This design was run with a modified .lib file in place of the original IHP SG13G2 PDK's. Gate delays, capacitances and power were changed (see the excerpt below), so these are not the results of the original IHP SG13G2. The PDK's .lef, .gds and wire RC files are unchanged.

File: src/rtl/stage_id_regread.sv
// stage_id_regread: LC-3b ID-stage register file with WB bypass and per-register pending-write scoreboard.
module stage_id_regread #(
  parameter int MAX_PENDING = 3
) (
  input  logic        clk,
  input  logic        reset_n,
  input  logic [2:0]  wr_dest,
  input  logic [15:0] wr_data,
  input  logic        wr_load,
  input  logic [2:0]  sr1,
  input  logic [2:0]  sr2,
  input  logic        sr1_used,
  input  logic        sr2_used,
  input  logic        issue_valid,
  input  logic        issue_load,
  input  logic [2:0]  issue_dest,
  output logic [15:0] sr1_data,
  output logic [15:0] sr2_data,
  output logic        stall,
  output logic        underflow_err
);
  logic [15:0] r_regs [8];
  logic [1:0]  r_pend [8];
  logic        r_uflow;
  logic [7:0]  w_dec;
  logic [1:0]  w_eff [8];
  logic        w_haz1, w_haz2, w_hazc, w_acc;
  always_comb begin
    for (int i = 0; i < 8; i++) begin
      w_dec[i] = wr_load && wr_dest == 3'(i) && r_pend[i] != 2'd0;
      w_eff[i] = r_pend[i] - {1'b0, w_dec[i]};
    end
  end
  assign sr1_data      = (wr_load && wr_dest == sr1) ? wr_data : r_regs[sr1];
  assign sr2_data      = (wr_load && wr_dest == sr2) ? wr_data : r_regs[sr2];
  assign w_haz1        = sr1_used && w_eff[sr1] != 2'd0;
  assign w_haz2        = sr2_used && w_eff[sr2] != 2'd0;
  assign w_hazc        = issue_load && w_eff[issue_dest] == 2'(MAX_PENDING);
  assign stall         = issue_valid && (w_haz1 || w_haz2 || w_hazc);
  assign w_acc         = issue_valid && !stall && issue_load;
  assign underflow_err = r_uflow;
  always_ff @(posedge clk or negedge reset_n) begin
    if (!reset_n) begin
      for (int i = 0; i < 8; i++) begin
        r_regs[i] <= 16'h0000;
        r_pend[i] <= 2'd0;
      end
      r_uflow <= 1'b0;
    end else begin
      if (wr_load) r_regs[wr_dest] <= wr_data;
      // a retire with nothing pending still writes but flags the scoreboard as out of sync
      if (wr_load && !w_dec[wr_dest]) r_uflow <= 1'b1;
      for (int i = 0; i < 8; i++)
        r_pend[i] <= r_pend[i] + {1'b0, w_acc && issue_dest == 3'(i)} - {1'b0, w_dec[i]};
    end
  end
endmodule

File: config.mk
export PLATFORM = ihp-sg13g2
export DESIGN_NAME = stage_id_regread
export DESIGN_NICKNAME = d
export VERILOG_FILES = /design/src/rtl/stage_id_regread.sv
export SDC_FILE = /design/constraint.sdc
export NUM_CORES = 1
export LEC_CHECK = 0
export BUFFER_PORTS_ARGS = -buffer_cell sg13g2_buf_2
export CORE_AREA = 17 17 189 192
export DETAILED_ROUTE_END_ITERATION = 10
export DIE_AREA = 0 0 206 209
export GPL_ROUTABILITY_DRIVEN = 0
export GPL_TIMING_DRIVEN = 0
export HOLD_SLACK_MARGIN = 0.05
export LIB_FILES = /design/modified/sg13g2_stdcell_typ_1p20V_25C.lib
export PLACE_DENSITY = 0.78
export REMOVE_ABC_BUFFERS = 1
export SKIP_CTS_REPAIR_TIMING = 1
export SLEW_MARGIN = 25
export SYNTH_ARGS = -nofsm -noshare
export SYNTH_HDL_FRONTEND = slang
export SYNTH_SLANG_ARGS = --single-unit
File: constraint.sdc
create_clock -name clk -period 2.22 [get_ports clk]
set_input_delay 0.222 -clock clk [delete_from_list [all_inputs] [get_ports clk]]
set_output_delay 0.222 -clock clk [all_outputs]
set_load 0.03 [all_outputs]
File: ihp-sg13g2_excerpts/config.mk
# Some lines of ihp-sg13g2/config.mk
# A value set with ?= is a default, which the design's own settings replace.
export DONT_USE_CELLS += \
sg13g2_lgcp_1 \
sg13g2_sighold \
sg13g2_slgcp_1 \
sg13g2_dfrbp_2
export IO_PLACER_V ?= Metal2
export IO_PLACER_H ?= Metal3
export CORE_MARGIN ?= 17.5
export PLACE_DENSITY ?= 0.65
export MIN_ROUTING_LAYER    ?= Metal2
export MAX_ROUTING_LAYER    ?= Metal5
File: ihp-sg13g2_excerpts/tech.lef
# Some lines of ihp-sg13g2/lef/sg13g2_tech.lef
LAYER Metal1
  TYPE ROUTING ;
  DIRECTION HORIZONTAL ;
  PITCH 0.42 ;
  WIDTH 0.16 ;
END Metal1
LAYER Metal2
  TYPE ROUTING ;
  DIRECTION VERTICAL ;
  PITCH 0.48 ;
  WIDTH 0.20 ;
END Metal2
LAYER Metal3
  TYPE ROUTING ;
  DIRECTION HORIZONTAL ;
  PITCH 0.42 ;
  WIDTH 0.20 ;
END Metal3
LAYER Metal4
  TYPE ROUTING ;
  DIRECTION VERTICAL ;
  PITCH 0.48 ;
  WIDTH 0.20 ;
END Metal4
LAYER Metal5
  TYPE ROUTING ;
  DIRECTION HORIZONTAL ;
  PITCH 0.42 ;
  WIDTH 0.20 ;
END Metal5
# Some lines of ihp-sg13g2/lef/sg13g2_stdcell.lef
SITE CoreSite
  CLASS CORE ;
  SIZE 0.48 BY 3.78 ;
END CoreSite
File: ihp-sg13g2_excerpts/setRC.tcl
# Some lines of ihp-sg13g2/setRC.tcl
# Resistance in kohm and capacitance in pF, per um of wire. Final timing uses extracted values instead.
set_layer_rc -layer Metal2 -resistance 2.53519E-03 -capacitance 1.69121E-04
set_layer_rc -layer Metal3 -resistance 1.54329E-03 -capacitance 1.82832E-04
set_layer_rc -layer Metal4 -resistance 6.31424E-04 -capacitance 1.66454E-04
set_layer_rc -layer Metal5 -resistance 6.84051E-04 -capacitance 8.57431E-05
set_wire_rc -signal -resistance 2.07259E-03 -capacitance 1.73072E-04
set_wire_rc -clock -resistance 2.48603E-03 -capacitance 1.44812E-04
File: ihp-sg13g2_excerpts/modified/cells.lib
/* Modified .lib (not the original IHP SG13G2 values) */
/* An excerpt, not the whole library; the values are the modified ones that the flow read. Cells:
   for some kinds of gate, the type with the most total area after synthesis (run 1). Some cells of
   the worst setup path after layout (run 1) are included. Some of that path's arcs have their delay
   table, with only the index points near the path's slews and loads. Where several tables fit an
   arc's edges, the slowest sets its delay; tables that set no delay on this path are left out. The
   other tables are samples, cut to their first index points. Other cells, attributes and tables are
   omitted. */
/* /design/modified/sg13g2_stdcell_typ_1p20V_25C.lib (modified) */
library (sg13g2_stdcell_typ_1p20V_25C) {
  delay_model : table_lookup;
  capacitive_load_unit (1,pf);
  leakage_power_unit : "1pW";
  time_unit : "1ns";
  voltage_unit : "1V";
  nom_voltage : 1.2;
  power_lut_template (POWER_7x7ds1) {
    variable_1 : input_transition_time;
    variable_2 : total_output_net_capacitance;
  }
  lu_table_template (TIMING_DELAY_7x7ds1) {
    variable_1 : input_net_transition;
    variable_2 : total_output_net_capacitance;
  }
  power_lut_template (passive_POWER_7x1ds1) {
    variable_1 : input_transition_time;
  }
  cell (sg13g2_a21oi_1) {
    area : 9.072;
    cell_leakage_power : 64.1071;
    pin (Y) {
      direction : "output";
      function : "!((A1*A2)+B1)";
      internal_power () {
        related_pin : "B1";
        rise_power (POWER_7x7ds1) {
          index_1 ("0.0186, 0.0966, 0.174");
          index_2 ("0.001, 0.0234");
          values ( \
            "0.00125672, 0.00150747", \
            "0.00122341, 0.00136801", \
            "0.00130971, 0.00132511" \
          );
        }
      }
    }
    pin (A1) {
      direction : "input";
      capacitance : 0.00232072;
      rise_capacitance : 0.00229916;
      fall_capacitance : 0.00234228;
    }
    pin (A2) {
      direction : "input";
      capacitance : 0.00234811;
      rise_capacitance : 0.00238378;
      fall_capacitance : 0.00231243;
    }
    pin (B1) {
      direction : "input";
      capacitance : 0.00221628;
      rise_capacitance : 0.00227058;
      fall_capacitance : 0.002162;
    }
  }
  cell (sg13g2_a221oi_1) {
    area : 14.5152;
    pin (Y) {
      direction : "output";
      function : "!((A1*A2)+(B1*B2)+C1)";
      timing () {
        related_pin : "A1";
        timing_sense : negative_unate;
        timing_type : combinational;
        when : "(A2 * !B1 * !B2 * !C1)";
        cell_fall (TIMING_DELAY_7x7ds1) {
          index_1 ("0.174, 0.3294");
          index_2 ("0.001, 0.0234");
          values ( \
            "0.157524, 0.32715", \
            "0.207713, 0.415277" \
          );
        }
      }
    }
    pin (A1) {
      direction : "input";
      capacitance : 0.00228424;
      rise_capacitance : 0.00226476;
      fall_capacitance : 0.00230372;
    }
    pin (A2) {
      direction : "input";
      capacitance : 0.0023119;
      rise_capacitance : 0.00234909;
      fall_capacitance : 0.00227473;
    }
    pin (B1) {
      direction : "input";
      capacitance : 0.00225189;
      rise_capacitance : 0.00224548;
      fall_capacitance : 0.00225829;
    }
    pin (B2) {
      direction : "input";
      capacitance : 0.00232585;
      rise_capacitance : 0.00237564;
      fall_capacitance : 0.00227607;
    }
    pin (C1) {
      direction : "input";
      capacitance : 0.00219904;
      rise_capacitance : 0.00225869;
      fall_capacitance : 0.00213939;
    }
  }
  cell (sg13g2_and2_1) {
    area : 9.072;
    cell_leakage_power : 85.3182;
    pin (X) {
      direction : "output";
      function : "(A*B)";
      timing () {
        related_pin : "A";
        timing_sense : positive_unate;
        timing_type : combinational;
        cell_rise (TIMING_DELAY_7x7ds1) {
          index_1 ("0.0186, 0.0966");
          index_2 ("0.001, 0.0234");
          values ( \
            "0.0590048, 0.120223", \
            "0.0876536, 0.149738" \
          );
        }
      }
    }
    pin (A) {
      direction : "input";
      capacitance : 0.00256799;
      rise_capacitance : 0.00256981;
      fall_capacitance : 0.00256615;
    }
    pin (B) {
      direction : "input";
      capacitance : 0.00256148;
      rise_capacitance : 0.00261539;
      fall_capacitance : 0.00250757;
    }
  }
  cell (sg13g2_buf_1) {
    area : 7.2576;
    cell_leakage_power : 60.6744;
    pin (X) {
      direction : "output";
      function : "A";
    }
    pin (A) {
      direction : "input";
      capacitance : 0.002535;
      rise_capacitance : 0.00256786;
      fall_capacitance : 0.00250214;
    }
  }
  cell (sg13g2_buf_2) {
    area : 9.072;
    pin (X) {
      direction : "output";
      function : "A";
      timing () {
        related_pin : "A";
        timing_sense : positive_unate;
        timing_type : combinational;
        cell_fall (TIMING_DELAY_7x7ds1) {
          index_1 ("0.0186, 0.0966, 0.174");
          index_2 ("0.001, 0.0468");
          values ( \
            "0.0683734, 0.137276", \
            "0.109008, 0.179367", \
            "0.135724, 0.208216" \
          );
        }
      }
    }
    pin (A) {
      direction : "input";
      capacitance : 0.00293357;
      rise_capacitance : 0.00298256;
      fall_capacitance : 0.00288458;
    }
  }
  cell (sg13g2_buf_8) {
    area : 23.5872;
    pin (X) {
      direction : "output";
      function : "A";
      timing () {
        related_pin : "A";
        timing_sense : positive_unate;
        timing_type : combinational;
        cell_fall (TIMING_DELAY_7x7ds1) {
          index_1 ("0.0186, 0.0966, 0.174, 0.3294");
          index_2 ("0.001, 0.1872");
          values ( \
            "0.0706057, 0.144014", \
            "0.112222, 0.186985", \
            "0.139929, 0.217116", \
            "0.179955, 0.262616" \
          );
        }
      }
    }
    pin (A) {
      direction : "input";
      capacitance : 0.00959367;
      rise_capacitance : 0.00975391;
      fall_capacitance : 0.00943345;
    }
  }
  cell (sg13g2_dfrbpq_1) {
    area : 48.9888;
    cell_leakage_power : 224.627;
    pin (Q) {
      direction : "output";
      function : "IQ";
      timing () {
        related_pin : "CLK";
        timing_sense : non_unate;
        timing_type : rising_edge;
        cell_rise (TIMING_DELAY_7x7ds1) {
          index_1 ("0.0186, 0.0966, 0.174");
          index_2 ("0.001, 0.0234, 0.039");
          values ( \
            "0.24541, 0.347843, 0.415849", \
            "0.304396, 0.407732, 0.47592", \
            "0.344697, 0.447843, 0.516013" \
          );
        }
      }
    }
    pin (CLK) {
      direction : "input";
      capacitance : 0.00229883;
      rise_capacitance : 0.00246456;
      fall_capacitance : 0.00210549;
      internal_power () {
        rise_power (passive_POWER_7x1ds1) {
          index_1 ("0.0186, 0.0966");
          values ( \
            "0.00662808, 0.0063963" \
          );
        }
      }
    }
    pin (D) {
      direction : "input";
      capacitance : 0.00117828;
      rise_capacitance : 0.00116991;
      fall_capacitance : 0.00118667;
    }
    pin (RESET_B) {
      direction : "input";
      capacitance : 0.00422193;
      rise_capacitance : 0.00423017;
      fall_capacitance : 0.00421506;
    }
    ff (IQ,IQN) {
      clear : "RESET_B'";
      clocked_on : "CLK";
      next_state : "D";
    }
  }
  cell (sg13g2_inv_1) {
    area : 5.4432;
    cell_leakage_power : 44.1022;
    pin (Y) {
      direction : "output";
      function : "!(A)";
      timing () {
        related_pin : "A";
        timing_sense : negative_unate;
        timing_type : combinational;
        cell_rise (TIMING_DELAY_7x7ds1) {
          index_1 ("0.0186, 0.0966, 0.174");
          index_2 ("0.001, 0.0234, 0.039");
          values ( \
            "0.0287906, 0.118856, 0.179392", \
            "0.0557668, 0.178331, 0.241279", \
            "0.069243, 0.225442, 0.295732" \
          );
        }
      }
    }
    pin (A) {
      direction : "input";
      capacitance : 0.00217926;
      rise_capacitance : 0.00221859;
      fall_capacitance : 0.00213994;
    }
  }
  cell (sg13g2_mux4_1) {
    area : 38.1024;
    cell_leakage_power : 213.889;
    pin (X) {
      direction : "output";
      function : "(A0*(!S0*!S1))+(A1*(S0*!S1))+(A2*(!S0*S1))+(A3*(S0*S1))";
      timing () {
        related_pin : "A0";
        timing_sense : positive_unate;
        timing_type : combinational;
        cell_rise (TIMING_DELAY_7x7ds1) {
          index_1 ("0.0186, 0.0966, 0.174");
          index_2 ("0.001, 0.0234, 0.039");
          values ( \
            "0.214489, 0.338793, 0.408942", \
            "0.265896, 0.39041, 0.460585", \
            "0.308885, 0.434878, 0.505086" \
          );
        }
      }
      internal_power () {
        related_pin : "S1";
        rise_power (POWER_7x7ds1) {
          index_1 ("0.0186, 0.0966, 0.174");
          index_2 ("0.001, 0.0234");
          values ( \
            "0.00706465, 0.00734889", \
            "0.00734338, 0.00768766", \
            "0.00760173, 0.00786212" \
          );
        }
      }
    }
    pin (A0) {
      direction : "input";
      capacitance : 0.00253198;
      rise_capacitance : 0.00257155;
      fall_capacitance : 0.00249242;
    }
    pin (A1) {
      direction : "input";
      capacitance : 0.00251136;
      rise_capacitance : 0.0025485;
      fall_capacitance : 0.00247424;
    }
    pin (A2) {
      direction : "input";
      capacitance : 0.00253076;
      rise_capacitance : 0.00256875;
      fall_capacitance : 0.00249276;
    }
    pin (A3) {
      direction : "input";
      capacitance : 0.00258696;
      rise_capacitance : 0.00262388;
      fall_capacitance : 0.00255002;
    }
    pin (S0) {
      direction : "input";
      capacitance : 0.00750639;
      rise_capacitance : 0.0089459;
      fall_capacitance : 0.00606688;
    }
    pin (S1) {
      direction : "input";
      capacitance : 0.00456643;
      rise_capacitance : 0.0046167;
      fall_capacitance : 0.00451615;
    }
  }
  cell (sg13g2_nand2b_1) {
    area : 9.072;
    pin (Y) {
      direction : "output";
      function : "!(!A_N*B)";
      timing () {
        related_pin : "B";
        timing_sense : negative_unate;
        timing_type : combinational;
        cell_fall (TIMING_DELAY_7x7ds1) {
          index_1 ("0.0186, 0.0966");
          index_2 ("0.001, 0.0234");
          values ( \
            "0.0503477, 0.176233", \
            "0.0813549, 0.223395" \
          );
        }
      }
    }
    pin (A_N) {
      direction : "input";
      capacitance : 0.00213007;
      rise_capacitance : 0.00215849;
      fall_capacitance : 0.00210165;
    }
    pin (B) {
      direction : "input";
      capacitance : 0.0028741;
      rise_capacitance : 0.00298652;
      fall_capacitance : 0.00276169;
    }
  }
  cell (sg13g2_nand2b_2) {
    area : 14.5152;
    pin (Y) {
      direction : "output";
      function : "!(!A_N*B)";
      timing () {
        related_pin : "A_N";
        timing_sense : positive_unate;
        timing_type : combinational;
        cell_fall (TIMING_DELAY_7x7ds1) {
          index_1 ("0.0186, 0.0966");
          index_2 ("0.001, 0.0468");
          values ( \
            "0.112004, 0.25035", \
            "0.162775, 0.301419" \
          );
        }
      }
    }
    pin (A_N) {
      direction : "input";
      capacitance : 0.0020897;
      rise_capacitance : 0.00212049;
      fall_capacitance : 0.00205892;
    }
    pin (B) {
      direction : "input";
      capacitance : 0.00533488;
      rise_capacitance : 0.00542296;
      fall_capacitance : 0.00524679;
    }
  }
  cell (sg13g2_nand3_1) {
    area : 9.072;
    cell_leakage_power : 35.7458;
    pin (Y) {
      direction : "output";
      function : "!(A*B*C)";
    }
    pin (A) {
      direction : "input";
      capacitance : 0.00273578;
      rise_capacitance : 0.00276995;
      fall_capacitance : 0.00270161;
    }
    pin (B) {
      direction : "input";
      capacitance : 0.00285902;
      rise_capacitance : 0.00295916;
      fall_capacitance : 0.00275887;
    }
    pin (C) {
      direction : "input";
      capacitance : 0.00283021;
      rise_capacitance : 0.00294524;
      fall_capacitance : 0.00271519;
    }
  }
  cell (sg13g2_nor2b_1) {
    area : 9.072;
    cell_leakage_power : 67.7342;
    pin (Y) {
      direction : "output";
      function : "!(A+!B_N)";
      timing () {
        related_pin : "A";
        timing_sense : negative_unate;
        timing_type : combinational;
        cell_fall (TIMING_DELAY_7x7ds1) {
          index_1 ("0.0186, 0.0966");
          index_2 ("0.001, 0.0234, 0.039");
          values ( \
            "0.0275498, 0.0928777, 0.136346", \
            "0.0542798, 0.150933, 0.198177" \
          );
        }
      }
    }
    pin (A) {
      direction : "input";
      capacitance : 0.00324506;
      rise_capacitance : 0.00332709;
      fall_capacitance : 0.00316303;
    }
    pin (B_N) {
      direction : "input";
      capacitance : 0.00251518;
      rise_capacitance : 0.0025487;
      fall_capacitance : 0.00248167;
    }
  }
  cell (sg13g2_o21ai_1) {
    area : 9.072;
    cell_leakage_power : 55.7216;
    pin (Y) {
      direction : "output";
      function : "!((A1+A2)*B1)";
      timing () {
        related_pin : "A2";
        timing_sense : negative_unate;
        timing_type : combinational;
        cell_rise (TIMING_DELAY_7x7ds1) {
          index_1 ("0.174, 0.3294");
          index_2 ("0.001, 0.0234, 0.039");
          values ( \
            "0.144361, 0.381437, 0.525293", \
            "0.183974, 0.467484, 0.619817" \
          );
        }
      }
    }
    pin (A1) {
      direction : "input";
      capacitance : 0.00374242;
      rise_capacitance : 0.00384524;
      fall_capacitance : 0.0036396;
    }
    pin (A2) {
      direction : "input";
      capacitance : 0.00370807;
      rise_capacitance : 0.00391557;
      fall_capacitance : 0.00350056;
    }
    pin (B1) {
      direction : "input";
      capacitance : 0.00356269;
      rise_capacitance : 0.00366258;
      fall_capacitance : 0.0034628;
    }
  }
  cell (sg13g2_or4_1) {
    area : 14.5152;
    cell_leakage_power : 57.0901;
    pin (X) {
      direction : "output";
      function : "(A+B+C+D)";
      timing () {
        related_pin : "A";
        timing_sense : positive_unate;
        timing_type : combinational;
        cell_rise (TIMING_DELAY_7x7ds1) {
          index_1 ("0.0186, 0.0966");
          index_2 ("0.001, 0.0234, 0.039");
          values ( \
            "0.06755, 0.137191, 0.181376", \
            "0.11063, 0.180118, 0.224318" \
          );
        }
      }
    }
    pin (A) {
      direction : "input";
      capacitance : 0.0024067;
      rise_capacitance : 0.00241895;
      fall_capacitance : 0.00239445;
    }
    pin (B) {
      direction : "input";
      capacitance : 0.00232235;
      rise_capacitance : 0.00235499;
      fall_capacitance : 0.00228972;
    }
    pin (C) {
      direction : "input";
      capacitance : 0.00229188;
      rise_capacitance : 0.00233929;
      fall_capacitance : 0.00224448;
    }
    pin (D) {
      direction : "input";
      capacitance : 0.00221553;
      rise_capacitance : 0.00231251;
      fall_capacitance : 0.00211855;
    }
  }
  cell (sg13g2_xnor2_1) {
    area : 14.5152;
    cell_leakage_power : 116.86;
    pin (Y) {
      direction : "output";
      function : "!(A^B)";
      timing () {
        related_pin : "A";
        timing_sense : non_unate;
        timing_type : combinational;
        cell_rise (TIMING_DELAY_7x7ds1) {
          index_1 ("0.0186, 0.0966");
          index_2 ("0.001, 0.0234");
          values ( \
            "0.0614676, 0.210649", \
            "0.0925897, 0.246999" \
          );
        }
      }
    }
    pin (A) {
      direction : "input";
      capacitance : 0.00466609;
      rise_capacitance : 0.00469363;
      fall_capacitance : 0.00463854;
    }
    pin (B) {
      direction : "input";
      capacitance : 0.0042233;
      rise_capacitance : 0.00424098;
      fall_capacitance : 0.00420562;
    }
  }
}
# results with the modified .lib
Use of the excerpt's cells after synthesis (run 1)
- instances and area (library cell ; number ; area of all instances (um^2)):
    dfrbpq_1 ; 145 ; 7103.4
    mux4_1 ; 64 ; 2438.6
    a21oi_1 ; 75 ; 680.4
    buf_1 ; 64 ; 464.5
    nor2b_1 ; 47 ; 426.4
    o21ai_1 ; 26 ; 235.9
    a221oi_1 ; 13 ; 188.7
    buf_8 ; 6 ; 141.5
    nand3_1 ; 13 ; 117.9
    xnor2_1 ; 8 ; 116.1
    and2_1 ; 8 ; 72.6
    or4_1 ; 5 ; 72.6
    inv_1 ; 13 ; 70.8
    nand2b_2 ; 4 ; 58.1
    nand2b_1 ; 6 ; 54.4
    types not in the excerpt (21) ; 261 ; 3754.0
    total ; 758 ; 15995.7

Slew, load and delay along the final worst setup path (run 1)
Extracted parasitics: loads include the wires, and delays are computed at the effective capacitance, not at the whole load.
- path type: input -> output
- input arrival: 0.2220 ns
- arc by arc (library cell ; timing arc ; transitions ; wire delay to the input (ns) ; input transition (ns) ; load capacitance (pF) ; cell delay (ns) ; arrival at the output (ns)):
    buf_2 ; A to X ; fall to fall ; 0.0000 ; 0.0001 ; 0.0370 ; 0.1121 ; 0.3341
    nand2b_2 ; A_N to Y ; fall to fall ; 0.0002 ; 0.0764 ; 0.0413 ; 0.2710 ; 0.6054
    o21ai_1 ; A2 to Y ; fall to rise ; 0.0006 ; 0.1906 ; 0.0142 ; 0.2912 ; 0.8972
    a221oi_1 ; A1 to Y ; rise to fall ; 0.0002 ; 0.2486 ; 0.0106 ; 0.2624 ; 1.1598
    nor4_2 ; B to Y ; fall to rise ; 0.0001 ; 0.2003 ; 0.0128 ; 0.2839 ; 1.4438
    nand2b_2 ; A_N to Y ; rise to rise ; 0.0002 ; 0.2249 ; 0.0122 ; 0.2180 ; 1.6621
    nand2b_1 ; B to Y ; rise to fall ; 0.0001 ; 0.0643 ; 0.0119 ; 0.1342 ; 1.7964
    buf_8 ; A to X ; fall to fall ; 0.0001 ; 0.1102 ; 0.0161 ; 0.1232 ; 1.9196
    buf_8 ; A to X ; fall to fall ; 0.0002 ; 0.0278 ; 0.0596 ; 0.0980 ; 2.0179
    a21oi_2 ; B1 to Y ; fall to rise ; 0.0012 ; 0.0412 ; 0.0046 ; 0.0826 ; 2.1018
    nor2b_1 ; A to Y ; rise to fall ; 0.0000 ; 0.0678 ; 0.0034 ; 0.0535 ; 2.1554
    buf_2 ; A to X ; fall to fall ; 0.0000 ; 0.0350 ; 0.0332 ; 0.1252 ; 2.2806
- data arrival time: 2.2810 ns
- data required time: 1.9980 ns
- slack: -0.2830 ns

# results with the modified .lib
==> results of run 1 <==
cells by family after synthesis:
family,after synthesis,synth area share
compound gates,116,0.07066
flops,145,0.4441
xor+xnor,14,0.01270
mux,192,0.2976
simple gates,195,0.1135
buf+inv,96,0.06137
power breakdown:
part           internal, mW  switching [mW]
Sequential             2.60           0.345
Clock                  1.97           0.992
Combinational         0.837           0.863
Total                  5.41            2.20
metrics by stage:
stage / instances / hold slack [ns] / total power [mW] / setup slack (ns) / setup TNS (ns)
CTS: 928 / 0.07530 / 7.435 / -1.259 / -25.66
detailed placement: 864 / 0.4349 / 4.474 / -1.261 / -36.30
floorplan: 676 / 0.3743 / 3.849 / -1.086 / -19.58
global placement: 744 / 0.4262 / 4.335 / -2.835 / -187.03
finish: 956 / 0.09382 / 7.612 / -0.2830 / -0.5927
global route: 956 / 0.06585 / 7.888 / -0.4356 / -1.574
cell usage in the layout (no fill, tap or decap), types with 3 or more instances in the layout:
| cell type | instances |
|---|---|
| sg13g2_a21oi_1 | 74 |
| sg13g2_a221oi_1 | 13 |
| sg13g2_and2_1 | 8 |
| sg13g2_buf_1 | 126 |
| sg13g2_buf_16 | 17 |
| sg13g2_buf_2 | 83 |
| sg13g2_buf_4 | 13 |
| sg13g2_buf_8 | 41 |
| sg13g2_dfrbpq_1 | 136 |
| sg13g2_dfrbpq_2 | 9 |
| sg13g2_inv_1 | 10 |
| sg13g2_inv_2 | 4 |
| sg13g2_mux2_1 | 128 |
| sg13g2_mux4_1 | 64 |
| sg13g2_nand2_1 | 14 |
| sg13g2_nand2b_1 | 6 |
| sg13g2_nand2b_2 | 4 |
| sg13g2_nand3_1 | 13 |
| sg13g2_nand4_1 | 10 |
| sg13g2_nor2_1 | 51 |
| sg13g2_nor2b_1 | 46 |
| sg13g2_nor3_1 | 3 |
| sg13g2_nor3_2 | 7 |
| sg13g2_nor4_1 | 6 |
| sg13g2_nor4_2 | 5 |
| sg13g2_o21ai_1 | 26 |
| sg13g2_or2_1 | 5 |
| sg13g2_or3_1 | 4 |
| sg13g2_or4_1 | 5 |
| sg13g2_xnor2_1 | 8 |
| sg13g2_xor2_1 | 6 |
cell type report:
cell class | count | area (sq um) | share of cell area
Inverter | 14 | 83.46 | 0.004444
Timing Repair Buffer | 216 | 1981 | 0.1055
Sequential cell | 145 | 7120 | 0.3791
Multi-Input combinational cell | 517 | 7983 | 0.4251
Clock buffer | 64 | 1613 | 0.08589
state kept, by name, summed over array words and instances (netlist names):
| signal | flops |
|---|---|
| underflow_err | 1 |
| r_pend | 16 |
| r_regs | 128 |
layer usage:
layer	up-vias	wire length [um]	global-route usage
Metal1	3351	-	-
Metal2	3567	20410	0.3044
Metal3	327	16040	0.1724
Metal4	2	2534	0.008761
Metal5	-	21	0
worst max-delay path, stage by stage:
cell and delay (ns):
sg13g2_buf_2 0.11, sg13g2_nand2b_2 0.27, sg13g2_o21ai_1 0.29, sg13g2_a221oi_1 0.26
sg13g2_nor4_2 0.28, sg13g2_nand2b_2 0.22, sg13g2_nand2b_1 0.13, sg13g2_buf_8 0.12
sg13g2_buf_8 0.10, sg13g2_a21oi_2 0.08, sg13g2_nor2b_1 0.05, sg13g2_buf_2 0.13
how the worst max path moves through the flow:
stage / slack, ns / start / end / depth (start not counted)
floorplan: -1.09 / wr_dest[2] / stall / 8
CTS: -1.26 / wr_dest[1] / stall / 15
detailed placement: -1.26 / wr_dest[1] / stall / 15
global placement: -2.84 / wr_dest[1] / stall / 10
finish: -0.28 / wr_dest[2] / stall / 12
global route: -0.44 / wr_dest[2] / stall / 12
==> results.toml, run 1 <==
[outcome]
run_status = "finished, violations left"
violations = "max-fanout violations, negative setup slack"

[clocking]
clock_tree.htree_level_count = 5
clock_sinks = 145
cts.path.max_buffers = 3
cts.root.buffer_cell = "sg13g2_buf_8"
clock_latency_ns = 0.44
cts_tree = "done"
cts_made_buffers = 49
path_clk_slew_ns = 0.03

[global_route]
first_global_vias = 7227
grt_start_max_net_pins = 17
grt_ovf = 0
grt_pass1_wl_mm = 57.54
antenna_found_initial = 0
global_route.usage.total = 0.1179

[floorplanning]
core_region_area_sq_um = 29150
ios = 69
fp.dieH_um = 209
floorplan.die_area_sq_um = 43050
initial_util = 0.5488
die-width_um = 206
tapcells = 0
row_count = 45

[logic_synthesis]
cell_types_occupying_the_most_area_after_synthesis = "sg13g2_dfrbpq_1 (44%), sg13g2_mux4_1 (15%), sg13g2_mux2_1 (15%), sg13g2_a21oi_1 (4.3%), sg13g2_buf_1 (2.9%)"
yosys.area.top_type_share = 0.4441
synth_most_common_cell = "sg13g2_dfrbpq_1"
synth_top_cell_by_area = "sg13g2_dfrbpq_1"
synth-seq-area-share = 0.4441
synth_flop_cell = "sg13g2_dfrbpq_1"
count_of_different_cell_masters_after_synthesis = 36
yosys_warnings = 1
synthesis.area_per_instance_sq_um = 21.10
synth_cells = 758
ys_seq_elements = 145
most_common_library_cells_after_synthesis = "sg13g2_dfrbpq_1 (145), sg13g2_mux2_1 (128), sg13g2_a21oi_1 (75)"
synth_area_sq_um = 16000

[final_layout]
postLayoutCoreUtil = 0.6443
drive_above_1_share = 0.2008
antenna-diode-count = 0
syn2layout_area_growth_pct = 17.41
final_net_count = 978
layout.filler_cells = 1336
postLayoutCellArea_sq_um = 18780

[setup_path]
timing.reg2reg.worst_path_depth = 10
crit_type = "in -> out"
crit_end_category = "primary output"
required_time_reported_for_the_critical_path_endpoint_ns = 2.00
timing.rr.start = "r_pend[8]$_DFF_PN0_"
cp-start-kind = "input pin"
crit_path_max_fanout = 8
crit-reg2reg-capture = "r_pend[9]$_DFF_PN0_"
ff2ff_setup_slack_ns = -0.07
worst_ep_arrival_time_ns = 2.28

[job]
drv.max_cap_violation_count = 0

[timing]
worst_slew_pin_slew_ns = 0.6099
number_of_max_fanout_violations_in_the_final_report = 1
timing.max_slew.rel_slack = 0.7567
timing.final.ws_setup_ns = -0.2830
max_freq_ghz = 0.3995
number_of_setup_violations_in_the_final_report = 7
grt_setup_unrepaired = "yes"
fin_crit_ns = 2.503
finalCritPeriodShare = 1.127
final-max-slew-violation-count = 0
count_of_endpoints_failing_hold_in_the_final_timing_report = 0
finalClockSkew_ns = 0.005638

[hold_path]
worst_hold_path.endpoint = "r_regs[36]$_DFFE_PN0P_"
hold_start = "wr_data[4]"
hold_class = "in -> reg"
min_delay_path_depth = 2

[route]
drt.antenna.violating_nets = 0
dr.first_iter.drc_count = 676
postRouteWirelength_mm = 39.01
dr.pass1.iters = 4
wire_per_inst_um = 40.80
viasPerCell = 7.581
total_number_of_vias = 7247
remaining_drc_errors = 0

[power]
power.static_leakage_nw = 401.1
power_density_nw_per_um2 = 405.3
vdd.ir_drop.worst_mv = 7.491

[placed_design]
placed_area_sq_um = 16580
io_buffers = 68
dp.final_hpwl_mm = 27.52
Note: power is estimated with default switching activity, not from simulation.
==> run 2, diff against run 1 <==
--- a/config.mk
+++ b/config.mk
@@ -5,6 +5,7 @@
 export SDC_FILE = /design/constraint.sdc
 export NUM_CORES = 1
 export LEC_CHECK = 0
+export ABC_AREA = 1
 export BUFFER_PORTS_ARGS = -buffer_cell sg13g2_buf_2
 export CORE_AREA = 17 17 189 192
 export DETAILED_ROUTE_END_ITERATION = 10
# results with the modified .lib
==> run 2 against run 1 <==
- cell count grew 51%
- the run ends with max-fanout violations unresolved
- clock power is essentially flat
- core utilization grew 2.3 points
- non-clock buffer count grew 45
- flip-flop and latch count is the same
- sequential share of layout area shrank 1.3 points
- sequential power shrank 6.8%
- die area is the same
- critical endpoint is now sr2_data[4]
- combinational power shrank 21%
- maximum frequency grew 15%
==> results.toml, run 2 <==
[floorplanning]
fp.dieH_um = 209
tapcells = 0
row_count = 45
die-width_um = 206
ios = 69
initial_util = 0.5498
floorplan.die_area_sq_um = 43050
core_region_area_sq_um = 29150

[placed_design]
placement.setup.worst_slack_ns = -1.402
io_buffers = 68
dp.final_hpwl_mm = 32.01
placed_area_sq_um = 17160

[setup_path]
delay_of_the_slowest_cell_on_the_worst_path_ns = 0.22
crit_end_category = "primary output"
crit_type = "in -> out"
worst-path-stages = 13
cp-start-kind = "input pin"
critPathBufInv = 8
worst_ep_arrival_time_ns = 1.95
crit_path_max_fanout = 8
worst_path_most_repeated_cell = "sg13g2_buf_4"
crit_end = "sr2_data[4]"
required_time_reported_for_the_critical_path_endpoint_ns = 2.00
timing.rr.start = "r_pend[7]$_DFF_PN0_"
crit-reg2reg-capture = "r_pend[2]$_DFF_PN0_"
critical-path-slowest-cell = "sg13g2_nor3_1"
timing.reg2reg.worst_path_depth = 15
critical_path_cell_sequence = "buf_2 > buf_8 > buf_4 > inv_1 > buf_4 > nor2_1 > nor3_1 > nand2_2 > buf_4 > buf_4 > nand3_1 > o21ai_1 > buf_2"
cpLargestDelayFamily = "buffers and inverters"
crit_path_start = "sr2[1]"
ff2ff_setup_slack_ns = 0.14

[timing]
timing.max_slew.rel_slack = 0.8405
number_of_setup_violations_in_the_final_report = 0
grt_setup_unrepaired = "yes"
final-max-slew-violation-count = 0
number_of_max_fanout_violations_in_the_final_report = 1
worst_slew_pin_slew_ns = 0.3999
timing.final.ws_setup_ns = 0.04794
fin_crit_ns = 2.172
max_freq_ghz = 0.4604
count_of_endpoints_failing_hold_in_the_final_timing_report = 0
finalClockSkew_ns = 0.001384
finalCritPeriodShare = 0.9784

[final_layout]
layout.filler_cells = 1430
max_flop_register = "r_regs"
layout.cells.most_common_list = "sg13g2_o21ai_1 (247), sg13g2_nand2_1 (184), sg13g2_a21oi_1 (155)"
largest_reg_flops = 128
syn2layout_area_growth_pct = 21.33
drive_above_1_share = 0.1633
postLayoutCellArea_sq_um = 19440
final_net_count = 1467
antenna-diode-count = 0
commonest_non_fill_non_tap_cell_in_the_layout = "sg13g2_o21ai_1"

[logic_synthesis]
yosys_warnings = 1
synth_most_common_cell = "sg13g2_o21ai_1"
synth_area_sq_um = 16030
synth-seq-area-share = 0.4432
ys_seq_elements = 145
yosys.area.top_type_share = 0.4432
synth_top_cell_by_area = "sg13g2_dfrbpq_1"
most_common_library_cells_after_synthesis = "sg13g2_o21ai_1 (247), sg13g2_nand2_1 (197), sg13g2_a21oi_1 (157)"
synth_flop_cell = "sg13g2_dfrbpq_1"
synthesis.area_per_instance_sq_um = 13.20
count_of_different_cell_masters_after_synthesis = 27
synth_cells = 1214
cell_types_occupying_the_most_area_after_synthesis = "sg13g2_dfrbpq_1 (44%), sg13g2_o21ai_1 (14%), sg13g2_nand2_1 (8.9%), sg13g2_a21oi_1 (8.9%), sg13g2_nand3_1 (6.5%)"

[power]
total_power_mw = 7.057
vdd.ir_drop.worst_mv = 11.40
power_density_nw_per_um2 = 362.9
power.static_leakage_nw = 374.3

[job]
drv.max_cap_violation_count = 0

[route]
drt.antenna.violating_nets = 0
routed.top_layer = "Metal5"
wire_per_inst_um = 31.34
wl_metal2_mm = 19.83
dr.pass1.iters = 5
metal3WireLength_mm = 20.22
total_number_of_vias = 10145
remaining_drc_errors = 0
postRouteWirelength_mm = 45.28
metal4WireLength_mm = 5.077
viasPerCell = 7.021
dr.first_iter.drc_count = 929

[clocking]
clock_sinks = 145
cts.root.buffer_cell = "sg13g2_buf_8"
clock_tree.htree_level_count = 5
cts.path.max_buffers = 3
clock_latency_ns = 0.44
path_clk_slew_ns = 0.03
cts_tree = "done"
cts_made_buffers = 49

[global_route]
grt_start_max_net_pins = 17
first_global_vias = 9289
global_route.usage.total = 0.1354
antenna_found_initial = 0
grt_pass1_wl_mm = 66.31
grt_ovf = 0

[hold_path]
hold_class = "in -> reg"

[outcome]
violations = "max-fanout violations"
run_status = "finished, violations left"
## run 2: where the power goes
part           switching, mW  internal, mW
sequential             0.235          2.52
clock                  0.977          1.98
combinational          0.931         0.420
## run 2: layout make-up
cell class | instances | area (sq um) | area share
timing repair buffer | 261 | 2468 | 0.1269
clock buffer | 64 | 1613 | 0.08295
sequential | 145 | 7116 | 0.3660
multi-input combinational | 848 | 7501 | 0.3857
inverter | 127 | 747.5 | 0.03844
## run 2: per-stage QoR
| step | TNS (ns) | utilization | hold WS, ns | instances |
|---|---|---|---|---|
| 2_1_floorplan | -4.805 | - | 0.3710 | 1120 |
| 3_3_place_gp | -122.93 | 0.5445 | 0.4293 | 1188 |
| 3_5_place_dp | -48.24 | 0.5886 | 0.4319 | 1365 |
| 4_1_cts | -42.46 | 0.6439 | -0.006319 | 1429 |
| 5_1_grt | -0.2062 | 0.6671 | 0.05197 | 1445 |
| 6_report | 0 | 0.6671 | 0.06792 | 1445 |
## run 2: worst min path at each step
| stage | start | endpoint | slack, ns | cells after the start |
|---|---|---|---|---|
| after floorplan | reset_n | r_pend[0]$_DFF_PN0_ | 0.37 | 0 |
| after global placement | underflow_err$_DFFE_PN0P_ | underflow_err$_DFFE_PN0P_ | 0.43 | 2 |
| after detailed placement | underflow_err$_DFFE_PN0P_ | underflow_err$_DFFE_PN0P_ | 0.43 | 2 |
| after CTS | wr_data[2] | r_regs[82]$_DFFE_PN0P_ | -0.006 | 3 |
| after global routing | wr_data[1] | r_regs[113]$_DFFE_PN0P_ | 0.05 | 3 |
| final | wr_data[1] | r_regs[113]$_DFFE_PN0P_ | 0.07 | 3 |
## run 2: kinds of logic (layout without fill, tap and decap cells)
group | count (synthesis) | count (layout) | share of synthesized area
flip-flops | 145 | 145 | 0.4432
XOR/XNOR | 10 | 10 | 0.009057
AO/OA/AOI/OAI | 428 | 428 | 0.2461
AND/OR/NAND/NOR | 410 | 410 | 0.2081
buffers and inverters | 221 | 452 | 0.09352
## run 2: worst min-delay path, cell delays in order
cell            delay (ns)
sg13g2_buf_2          0.06
sg13g2_inv_1          0.08
sg13g2_a21oi_1        0.10
## run 2: routing by layer
metal	GRT usage	vias up
Metal4	0.009668	18
Metal1	-	4643
Metal5	0.0006524	-
Metal2	0.3204	4695
Metal3	0.2210	789
==> run 3, diff against run 2 <==
--- a/config.mk
+++ b/config.mk
@@ -14,7 +14,7 @@
 export GPL_TIMING_DRIVEN = 0
 export HOLD_SLACK_MARGIN = 0.05
 export LIB_FILES = /design/modified/sg13g2_stdcell_typ_1p20V_25C.lib
-export PLACE_DENSITY = 0.78
+export PLACE_DENSITY = 0.83
 export REMOVE_ABC_BUFFERS = 1
 export SKIP_CTS_REPAIR_TIMING = 1
 export SLEW_MARGIN = 25
# results with the modified .lib
==> run 3 against run 2 <==
- the run ends with max-fanout violations, negative setup slack unresolved
- cell count decreased by 0.55%
- clock power about the same
- largest power group unchanged
- sequential share of layout area up 0.14 points
- register-to-register slack gained 0.07 ns
- non-clock buffer count shrank 8
- clock-buffer cell count unchanged
- sequential power barely moved
- critical path depth fell by 2
- wire length down 1.8%
- highest routed layer unchanged
- flip-flop and latch count did not move
==> results.toml, run 3 (synthesized netlist as in run 2, its figures left out) <==
[outcome]
run_status = "finished, violations left"
violations = "max-fanout violations, negative setup slack"

[timing]
max_freq_ghz = 0.4485
fin_crit_ns = 2.230
finalClockSkew_ns = 0.003610
final-max-slew-violation-count = 0
timing.max_slew.rel_slack = 0.8426
number_of_setup_violations_in_the_final_report = 1
finalCritPeriodShare = 1.004
grt_setup_unrepaired = "yes"
timing.final.ws_setup_ns = -0.009639
number_of_max_fanout_violations_in_the_final_report = 1
worst_slew_pin_slew_ns = 0.3946
count_of_endpoints_failing_hold_in_the_final_timing_report = 0

[final_layout]
layout.filler_cells = 1415
antenna-diode-count = 0
postLayoutCellArea_sq_um = 19380
syn2layout_area_growth_pct = 20.94
drive_above_1_share = 0.1608
max_flop_register = "r_regs"
largest_reg_flops = 128
final_net_count = 1459
commonest_non_fill_non_tap_cell_in_the_layout = "sg13g2_o21ai_1"
layout.cells.most_common_list = "sg13g2_o21ai_1 (247), sg13g2_nand2_1 (189), sg13g2_a21oi_1 (156)"

[route]
dr.pass1.iters = 5
metal4WireLength_mm = 5.785
postRouteWirelength_mm = 44.47
wl_metal2_mm = 19.58
metal3WireLength_mm = 18.97
drt.antenna.violating_nets = 0
total_number_of_vias = 10043
viasPerCell = 6.989
remaining_drc_errors = 0
dr.first_iter.drc_count = 1022
wire_per_inst_um = 30.95

[setup_path]
worst_path_most_repeated_cell = "sg13g2_nand3_1"
crit_end = "stall"
delay_of_the_slowest_cell_on_the_worst_path_ns = 0.31
timing.reg2reg.worst_path_depth = 13
crit_path_max_fanout = 3
cp-start-kind = "flip-flop"
required_time_reported_for_the_critical_path_endpoint_ns = 2.00
ff2ff_setup_slack_ns = 0.21
timing.rr.start = "r_pend[12]$_DFF_PN0_"
worst-path-stages = 11
crit_end_category = "primary output"
crit-reg2reg-capture = "r_pend[4]$_DFF_PN0_"
critPathBufInv = 1
cpLargestDelayFamily = "simple AND/OR/NAND/NOR gates"
critical_path_cell_sequence = "or2_1 > nand3_1 > nand2_1 > nand3_1 > and2_1 > nand2_2 > nand3_1 > nand2_1 > nand2_2 > a21oi_2 > buf_8"
critical-path-slowest-cell = "sg13g2_dfrbpq_2"
crit_path_start = "r_pend[12]$_DFF_PN0_"
crit_type = "reg -> out"
worst_ep_arrival_time_ns = 2.01

[placed_design]
dp.final_hpwl_mm = 31.97
placed_area_sq_um = 17160
io_buffers = 68

[clocking]
cts_made_buffers = 49
cts.path.max_buffers = 3
cts_tree = "done"
clock_latency_ns = 0.44
clock_tree.htree_level_count = 5
path_clk_slew_ns = 0.03
clock_sinks = 145
cts.root.buffer_cell = "sg13g2_buf_8"

[floorplanning]
fp.dieH_um = 209
ios = 69
initial_util = 0.5498
core_region_area_sq_um = 29150
floorplan.die_area_sq_um = 43050
die-width_um = 206
row_count = 45
tapcells = 0

[power]
total_power_mw = 7.065
power.static_leakage_nw = 377.1
vdd.ir_drop.worst_mv = 9.049
power_density_nw_per_um2 = 364.5

[job]
drv.max_cap_violation_count = 0

[global_route]
first_global_vias = 9355
grt_start_max_net_pins = 17
global_route.usage.total = 0.1352
grt_ovf = 0
antenna_found_initial = 0
grt_pass1_wl_mm = 66.62

[hold_path]
hold_class = "in -> reg"
## run 3: changes by cell type in the layout (fill, tap and decap cells not counted), moves of 3 or more
cell / previous run / this run
sg13g2_buf_2: 85 / 77
sg13g2_buf_8: 48 / 45
sg13g2_nand2_2: 24 / 19
sg13g2_buf_4: 19 / 28
sg13g2_buf_1: 153 / 146
sg13g2_nand2_1: 184 / 189
## run 3: worst min-delay path by stage
stage                           startpoint                     end  depth (start not counted)
floorplan                          reset_n     r_pend[0]$_DFF_PN0_                          0
global placement       r_pend[1]$_DFF_PN0_     r_pend[1]$_DFF_PN0_                          2
detailed placement  r_regs[24]$_DFFE_PN0P_  r_regs[24]$_DFFE_PN0P_                          2
CTS                             wr_data[2]  r_regs[82]$_DFFE_PN0P_                          3
global route                    wr_data[0]  r_regs[80]$_DFFE_PN0P_                          3
finish                          wr_data[0]  r_regs[80]$_DFFE_PN0P_                          3
## run 3: per-stage QoR
stage / TNS (ns) / hold WS [ns] / cells / worst slack [ns] / utilization
2_1_floorplan: -4.805 / 0.3710 / 1120 / -0.1321 / -
3_3_place_gp: -121.55 / 0.4210 / 1188 / -1.811 / 0.5445
3_5_place_dp: -39.96 / 0.4378 / 1366 / -1.213 / 0.5889
4_1_cts: -33.93 / -0.01702 / 1430 / -1.264 / 0.6442
5_1_grt: -0.1341 / 0.05692 / 1437 / -0.09918 / 0.6650
6_report: -0.009639 / 0.07620 / 1437 / -0.009639 / 0.6650
## run 3: tightest hold or removal path, stage by stage
cell and delay (ns):
sg13g2_buf_2 0.06, sg13g2_inv_1 0.08, sg13g2_a21oi_1 0.10
## run 3: per-layer routing
metal	global-route usage	up-vias	part of all wire
Metal4	0.02024	17	0.13
Metal3	0.2068	779	0.43
Metal5	0.002283	-	0.0030
Metal2	0.3243	4602	0.44
Metal1	-	4645	-
## run 3: final cells by class
class | instances | area [sq um] | area share
clock buffer | 64 | 1613 | 0.08322
inverter | 127 | 749.3 | 0.03866
multi-input combinational | 848 | 7481 | 0.3859
sequential | 145 | 7120 | 0.3673
timing repair buffer | 253 | 2420 | 0.1249
## run 3: power breakdown
group,internal [mW],switching (mW),total (mW)
Combinational,0.417,0.922,1.34
Clock,1.97,1.00,2.98
Sequential,2.52,0.231,2.75
Total,4.91,2.15,7.07
